<file path="config.mk">
export PLATFORM = ihp-sg13g2
export DESIGN_NAME = mux4_1_rr
export DESIGN_NICKNAME = d
export VERILOG_FILES = /design/src/rtl/mux4_1_rr.sv
export SDC_FILE = /design/constraint.sdc
export NUM_CORES = 1
export LEC_CHECK = 0
export ABC_AREA = 1
export BUFFER_PORTS_ARGS = -buffer_cell sg13g2_buf_2
export CAP_MARGIN = 20
export CORE_UTILIZATION = 51
export DETAILED_ROUTE_END_ITERATION = 7
export PLACE_DENSITY = 0.86
export SLEW_MARGIN = 10
export SYNTH_ARGS = -nofsm -noshare
export SYNTH_HDL_FRONTEND = slang
export SYNTH_SLANG_ARGS = --single-unit
</file>
<file path="constraint.sdc">
create_clock -name clk -period 3.55 [get_ports clk]
set_clock_uncertainty 0.2 [all_clocks]
set_input_delay 0.1775 -clock clk [delete_from_list [all_inputs] [get_ports clk]]
set_output_delay 0.1775 -clock clk [all_outputs]
set_load 0.02 [all_outputs]
</file>
<file path="src/rtl/mux4_1_rr.sv">
// Four-to-one round-robin merger: four valid/ready producers funnel into one
// registered output word tagged with its source channel ({s1,s0} encoding).
module mux4_1_rr #(
    parameter int WIDTH = 8
) (
    input  logic               clk,
    input  logic               rst_n,
    input  logic [3:0]         in_valid,
    input  logic [4*WIDTH-1:0] in_data,
    output logic [3:0]         in_ready,
    output logic               out_valid,
    output logic [WIDTH-1:0]   out_data,
    output logic [1:0]         out_sel,
    input  logic               out_ready
);

    // Handshake: a word moves on a rising edge where valid and ready are both
    // high; producers hold valid/data until ready, the consumer sees a word
    // until it raises out_ready, and ready never depends on the ready of a peer
    // on the same side.

    logic [1:0]       ptr;
    logic [1:0]       grant;
    logic             any_valid;
    logic             load;
    logic [WIDTH-1:0] grant_word;

    assign any_valid = |in_valid;
    assign load      = !out_valid || out_ready;

    // Walk the search order backwards so the channel closest to ptr wins.
    always_comb begin
        grant = ptr;
        for (int k = 3; k >= 0; k--) begin
            if (in_valid[ptr + 2'(k)]) begin
                grant = ptr + 2'(k);
            end
        end
    end

    assign grant_word = in_data[int'(grant)*WIDTH +: WIDTH];

    always_comb begin
        in_ready = 4'b0000;
        if (rst_n && load && any_valid) begin
            in_ready[grant] = 1'b1;
        end
    end

    always_ff @(posedge clk or negedge rst_n) begin
        if (!rst_n) begin
            out_valid <= 1'b0;
            out_data  <= '0;
            out_sel   <= 2'd0;
            ptr       <= 2'd0;
        end else if (load) begin
            if (any_valid) begin
                out_valid <= 1'b1;
                out_data  <= grant_word;
                out_sel   <= grant;
                ptr       <= grant + 2'd1;
            end else begin
                out_valid <= 1'b0;
            end
        end
    end

endmodule

</file>
==> out/metrics.csv, run 1 <==
stage,metric,value,unit
placed_design,HPWL after DPL,4390,um
sta,max-fanout violation count,0,
synthesis,Mapped Cells,165,
global_routing,initial antenna violation count,0,
placed_design,placer congestion estimate,0.654,
synthesis,Yosys top cell area share,31.1,%
sta,Final setup viols,0,
routing,Routed Antenna Nets,0,
synthesis,"flops & latches, synth",13,
worst_setup_path,critical path endpoint category,output pin,
synthesis,Mean Syn Cell Area,12.4,um^2
die,row count,16,
sta,fmax,454,MHz
cts,CTS tree,done,
sta,Final Hold Viols,0,
job,MaxCap Viol Count,0,
routing,post-route DRC violation count,0,
die,I/O pin cnt,54,
synthesis,yosys warns,1,
routing,DR pass1 iterations,4,
layout,Fillers,216,
die,CORE AREA,3800,um^2
synthesis,top-count cell post-synth,nand2_1,
synthesis,Post-synth top cells,"29 x nand2_1, 28 x nand3_1, 16 x nor2b_1",
cts,CTS Hold Bufs,0,
cts,Clock Latency Late Sink,0.17,ns
global_routing,GRT Residual Overflow,0,
worst_setup_path,CP Max Fanout,8,
synthesis,Synthesized Nets,204,
sta,Final TNS setup,0,ns
placed_design,Port Buffers,53,
cts,clock sink total,13,
sta,Final Max Tran Viols,0,
cts,clock buffer count from CTS,3,
cts,Setup Buffers After CTS,0,
synthesis,sequential-to-total area share from yosys stat,31.1,%
worst_setup_path,Critical Path RT,3.17,ns
synthesis,"Top FF cell, synth",dfrbpq_1,
cts,clk slew on worst S/H paths,0.08,ns
global_routing,vias in the first global route,1300,
routing,total length of routed wires,5070,um
die,die area,9670,um^2
global_routing,Total Routing Usage GR,7.71,%
routing,DRT iter0 DRCs,118,
global_routing,first-pass GRT wire length,8110,um
die,Die H,98.4,um
synthesis,Synth area leaders,"dfrbpq_1 31%, nand3_1 12%, nand2_1 10%",
worst_setup_path,Crit Path Category,register to output pin,
worst_setup_path,CP Launch Type,register,
layout,share of layout cells above drive strength 1,36.4,%
layout,nets,265,
synthesis,"area leader, netlist",dfrbpq_1,
sta,period utilisation layout,62.0,%
routing,total number of vias,1253,
synthesis,Yosys cell types,23,
layout,Layout Area Growth over Synthesis,22.7,%
cts,CTS root buffer,buf_2,
sta,slew margin rel.,90.2,%
routing,WL/cell,22.5,um
cts,post-cts resize count,0,
worst_hold_path,worst hold path class,primary input to register,
global_routing,largest net degree at the start of global routing,9,
cts,clock tree buffer depth,2,
routing,vias per cell,5.57,
die,Tapcell Cnt,0,
die,Die W,98.4,um
cts,H-tree depth,1,
worst_setup_path,Worst Path Arrival,1.82,ns
layout,diode count,0,
outcome,outcome,completed,
die,starting density of the core,53.8,%
synthesis,"Cell Area, Synth",2050,um^2
sta,Slew @ Worst Pin,0.245,ns
sta,fin crit period,2.20,ns
sta,unrepaired setup endpoints after global routing,false,
[layout by cell type, fill, tap and decap left out]
cell / instances
nand3_1: 28
nand2b_1: 8
nor2_1: 5
nand2_2: 14
xor2_1: 1
inv_1: 12
buf_2: 56
nor2b_1: 16
xnor2_1: 1
dfrbpq_1: 13
nor2b_2: 3
inv_4: 1
a21o_1: 2
buf_1: 9
nor2_2: 8
nor3_1: 3
nand2_1: 29
a21oi_1: 14
nor4_1: 1
o21ai_1: 1
[worst max-delay path: stages (launching register included)]
cell and delay, ns:
dfrbpq_1 0.25, buf_1 0.24, inv_4 0.08, nand2_1 0.07, nand2_2 0.08, nand2_1 0.05
nor2b_2 0.13, nand2_2 0.07, nand2_1 0.05, nand2_2 0.10, buf_1 0.16, nor2_2 0.13
inv_1 0.05, nor2_1 0.06, buf_2 0.11
[area by class of cell]
cell class | count | area [um^2] | area share [%]
clock buffers | 3 | 27.2 | 1.08
clock inverters | 1 | 5.44 | 0.217
inverters | 12 | 70.8 | 2.82
multi-input cells | 134 | 1220 | 48.8
flip-flops and latches | 13 | 637 | 25.4
repair buffers | 62 | 546 | 21.7
[state kept, by name (all words and copies together) (netlist names)]
| name | count |
|---|---|
| out_data | 8 |
| out_sel | 2 |
| out_valid | 1 |
| ptr | 2 |
[final timing paths]
path | depth (start not counted) | endpoint | slack, ns | start
worst min-delay path | 3 | out_valid | 0.03 | out_ready
worst min register to register | 2 | out_sel[1] | 0.11 | out_sel[1]
max in group asynchronous | 3 | out_valid | 2.69 | rst_n
worst max register to register | 14 | out_data[2] | 1.54 | ptr[0]
min in group asynchronous | 2 | out_data[6] | 0.23 | rst_n
worst max-delay path | 14 | in_ready[3] | 1.35 | ptr[0]
[routing by layer]
layer | share of wire, % | routed length, um | track usage (%) | vias up
Metal1 | - | - | - | 660
Metal2 | 49 | 2490 | 19.1 | 551
Metal3 | 46 | 2350 | 12.4 | 42
Metal4 | 4.4 | 224 | 0.156 | 0
Metal5 | 0 | 0 | 0 | -
[kinds of logic after synthesis]
kind of cell	share of synthesized area [%]
compound gates	7.89
xor+xnor	1.42
buf+inv	9.04
flops	31.1
simple gates	50.5
[per-stage QoR]
| step | hold WS [ns] | utilization (%) | instances | cell area (um^2) | setup slack (ns) |
|---|---|---|---|---|---|
| global placement | 0.0949 | 65.2 | 221 | 2480 | 1.63 |
| CTS | 0.0315 | 66.0 | 225 | 2510 | 1.35 |
| finish | 0.0348 | 66.0 | 225 | 2510 | 1.35 |
| detailed placement | 0.0930 | 65.2 | 221 | 2480 | 1.57 |
| floorplan | 0.0745 | - | 165 | 2050 | 2.05 |
| global route | 0.0275 | 66.0 | 225 | 2510 | 1.17 |
Power of run 1 is not shown: default switching activity piles up to over one toggle a cycle in this logic, so the estimate is an artifact.
==> run 2: changes to the inputs <==
--- a/config.mk
+++ b/config.mk
@@ -8,9 +8,9 @@
 export ABC_AREA = 1
 export BUFFER_PORTS_ARGS = -buffer_cell sg13g2_buf_2
 export CAP_MARGIN = 20
-export CORE_UTILIZATION = 51
+export CORE_UTILIZATION = 50
 export DETAILED_ROUTE_END_ITERATION = 7
-export PLACE_DENSITY = 0.86
+export PLACE_DENSITY = 0.85
 export SLEW_MARGIN = 10
 export SYNTH_ARGS = -nofsm -noshare
 export SYNTH_HDL_FRONTEND = slang
==> constraint.sdc (replaced) <==
create_clock -name clk -period 2.1 [get_ports clk]
set_clock_uncertainty 0.2 [all_clocks]
set_input_delay 0.105 -clock clk [delete_from_list [all_inputs] [get_ports clk]]
set_output_delay 0.105 -clock clk [all_outputs]
set_load 0.02 [all_outputs]
==> run 2 against run 1 <==
Die area is 1.3% higher; final cell count rose by 3.6%; core utilization increased by 2.0 points; setup slack lost 1.2 ns; hold slack lost 0.030 ns; flip-flop and latch count stayed put; register-to-register slack got worse by 1.3 ns.
==> out/metrics.csv, run 2 (synthesized netlist as in run 1, its figures left out) <==
stage,metric,value,unit,change
sta,Final TNS setup,0,ns,unchanged
sta,fmax,515,MHz,
die,row count,16,,unchanged
routing,vias per cell,5.49,,-1.4%
die,I/O pin cnt,54,,unchanged
layout,Largest register FFs,8,,unchanged
layout,diode count,0,,unchanged
worst_setup_path,Critical-path top delay cell,dfrbpq_1,,
worst_setup_path,sum of buffers and inverters on the critical path,4,,-1
placed_design,Port Buffers,53,,unchanged
routing,DRT iter0 DRCs,115,,-2.5%
global_routing,largest net degree at the start of global routing,9,,unchanged
worst_setup_path,FF-to-FF setup slack,0.21,ns,-1.33 ns
sta,slew margin rel.,89.8,%,-0.45 points
sta,fin crit period,1.94,ns,
routing,total length of routed wires,5170,um,+2.1%
routing,DR pass1 iterations,4,,unchanged
worst_setup_path,CP top delay family,buffers and inverters,,
layout,most frequent cells in the layout,"57 x buf_2, 29 x nand2_1, 28 x nand3_1",,
cts,clock sink total,13,,unchanged
cts,clock buffer count from CTS,3,,unchanged
outcome,outcome,completed,,
cts,CTS root buffer,buf_2,,
sta,Slew @ Worst Pin,0.256,ns,+0.0113 ns
cts,clock tree buffer depth,2,,unchanged
worst_setup_path,"most used cell, CP",nand2_1,,
layout,Regs by FF count,"out_data: 8 flops, out_sel: 2 flops, ptr: 2 flops",,
cts,Clock Latency Late Sink,0.18,ns,about the same
placed_design,placer congestion estimate,0.580,,-11%
worst_setup_path,worst path cell trace,"buf_2, nand2_2, nand2_2, nand2_1, nand2_1, a21oi_1, nand2_1, nand2_1, buf_1, buf_1, nor3_1, buf_2",,
routing,total number of vias,1279,,+2.1%
worst_setup_path,CP Launch Type,register,,
cts,H-tree depth,1,,unchanged
routing,WL/cell,22.2,um,-1.4%
global_routing,vias in the first global route,1301,,+0.077%
cts,CTS tree,done,,
worst_setup_path,Worst Path Arrival,1.64,ns,-0.18 ns
global_routing,Total Routing Usage GR,7.56,%,-0.15 points
die,starting density of the core,53.4,%,-0.41 points
worst_setup_path,Crit Path Category,register to output pin,,
die,Die W,99.0,um,+0.64%
layout,"Design Area, Final",2610,um^2,+3.8%
sta,period utilisation layout,92.4,%,
worst_hold_path,worst hold path class,primary input to register,,
layout,"most common cell after layout, fill and taps aside",buf_2,,
cts,clk slew on worst S/H paths,0.09,ns,about the same
die,Die H,99.0,um,+0.64%
worst_setup_path,critical path endpoint category,output pin,,
worst_setup_path,Critical Path RT,1.79,ns,-1.38 ns
placed_design,Placed Area,2510,um^2,+1.2%
die,CORE AREA,3830,um^2,+0.76%
routing,post-route DRC violation count,0,,unchanged
sta,Final Hold Viols,0,,unchanged
job,MaxCap Viol Count,0,,unchanged
layout,Layout Area Growth over Synthesis,27.4,%,
global_routing,initial antenna violation count,0,,unchanged
sta,Final setup viols,0,,unchanged
sta,unrepaired setup endpoints after global routing,false,,
sta,max-fanout violation count,0,,unchanged
worst_setup_path,CP Max Fanout,8,,unchanged
layout,final design utilization,68.0,%,+2.0 points
global_routing,GRT Residual Overflow,0,,unchanged
cts,Setup Buffers After CTS,0,,unchanged
layout,share of layout cells above drive strength 1,35.6,%,-0.82 points
worst_setup_path,Max stage delay on crit path,0.28,ns,+0.03 ns
layout,nets,273,,+3.0%
routing,Routed Antenna Nets,0,,unchanged
die,Tapcell Cnt,0,,unchanged
sta,Final Max Tran Viols,0,,unchanged
placed_design,HPWL after DPL,4290,um,-2.2%
layout,Top reg by flops,out_data,,
die,die area,9800,um^2,+1.3%
global_routing,first-pass GRT wire length,8090,um,-0.27%
==> run 2: stage by stage <==
stage,instances,setup slack (ns),hold WS (ns)
CTS,233,0.124,0.00313
global route,233,0.0201,0.00602
finish,233,0.159,0.00469
floorplan,165,0.669,0.00201
detailed placement,225,0.168,0.101
global placement,225,0.255,0.0983
==> run 2: tightest hold or removal path, stage by stage <==
cell and delay (ns):
buf_2 0.06, a21oi_1 0.05, nor2b_1 0.07, nor2b_1 0.04
==> run 2: cell type report <==
cell class	instances	area, um^2
clock buffers	3	27.2
clock inverters	1	5.44
fillers	218	1220
inverters	12	70.8
multi-input cells	134	1220
flip-flops and latches	13	637
repair buffers	70	642
==> run 2: final timing paths <==
kind | start | endpoint | cells past startpoint
min in group asynchronous | rst_n | out_data[7] | 2
max | ptr[0] | in_ready[1] | 12
max in group asynchronous | rst_n | out_valid | 3
min reg2reg | out_sel[0] | out_sel[0] | 1
max reg2reg | ptr[0] | out_data[1] | 14
min | in_data[10] | out_data[2] | 4
==> run 2: repair_timing <==
action                                 in CTS  in global routing
hold buffers                                4                  0
endpoints found under the hold margin       4                  0
setup endpoints to repair                   0                  2
resized for setup                           0                  1
==> run 2: per-layer routing <==
layer | vias to the layer above | part of all wire (%) | routed length [um] | track usage [%]
Metal2 | 580 | 53 | 2730 | 19.2
Metal3 | 21 | 46 | 2370 | 11.9
Metal5 | - | 0 | 0 | 0
Metal4 | 0 | 1.5 | 77 | 0
Metal1 | 678 | - | - | -
Power of run 2 is left out for the same reason.
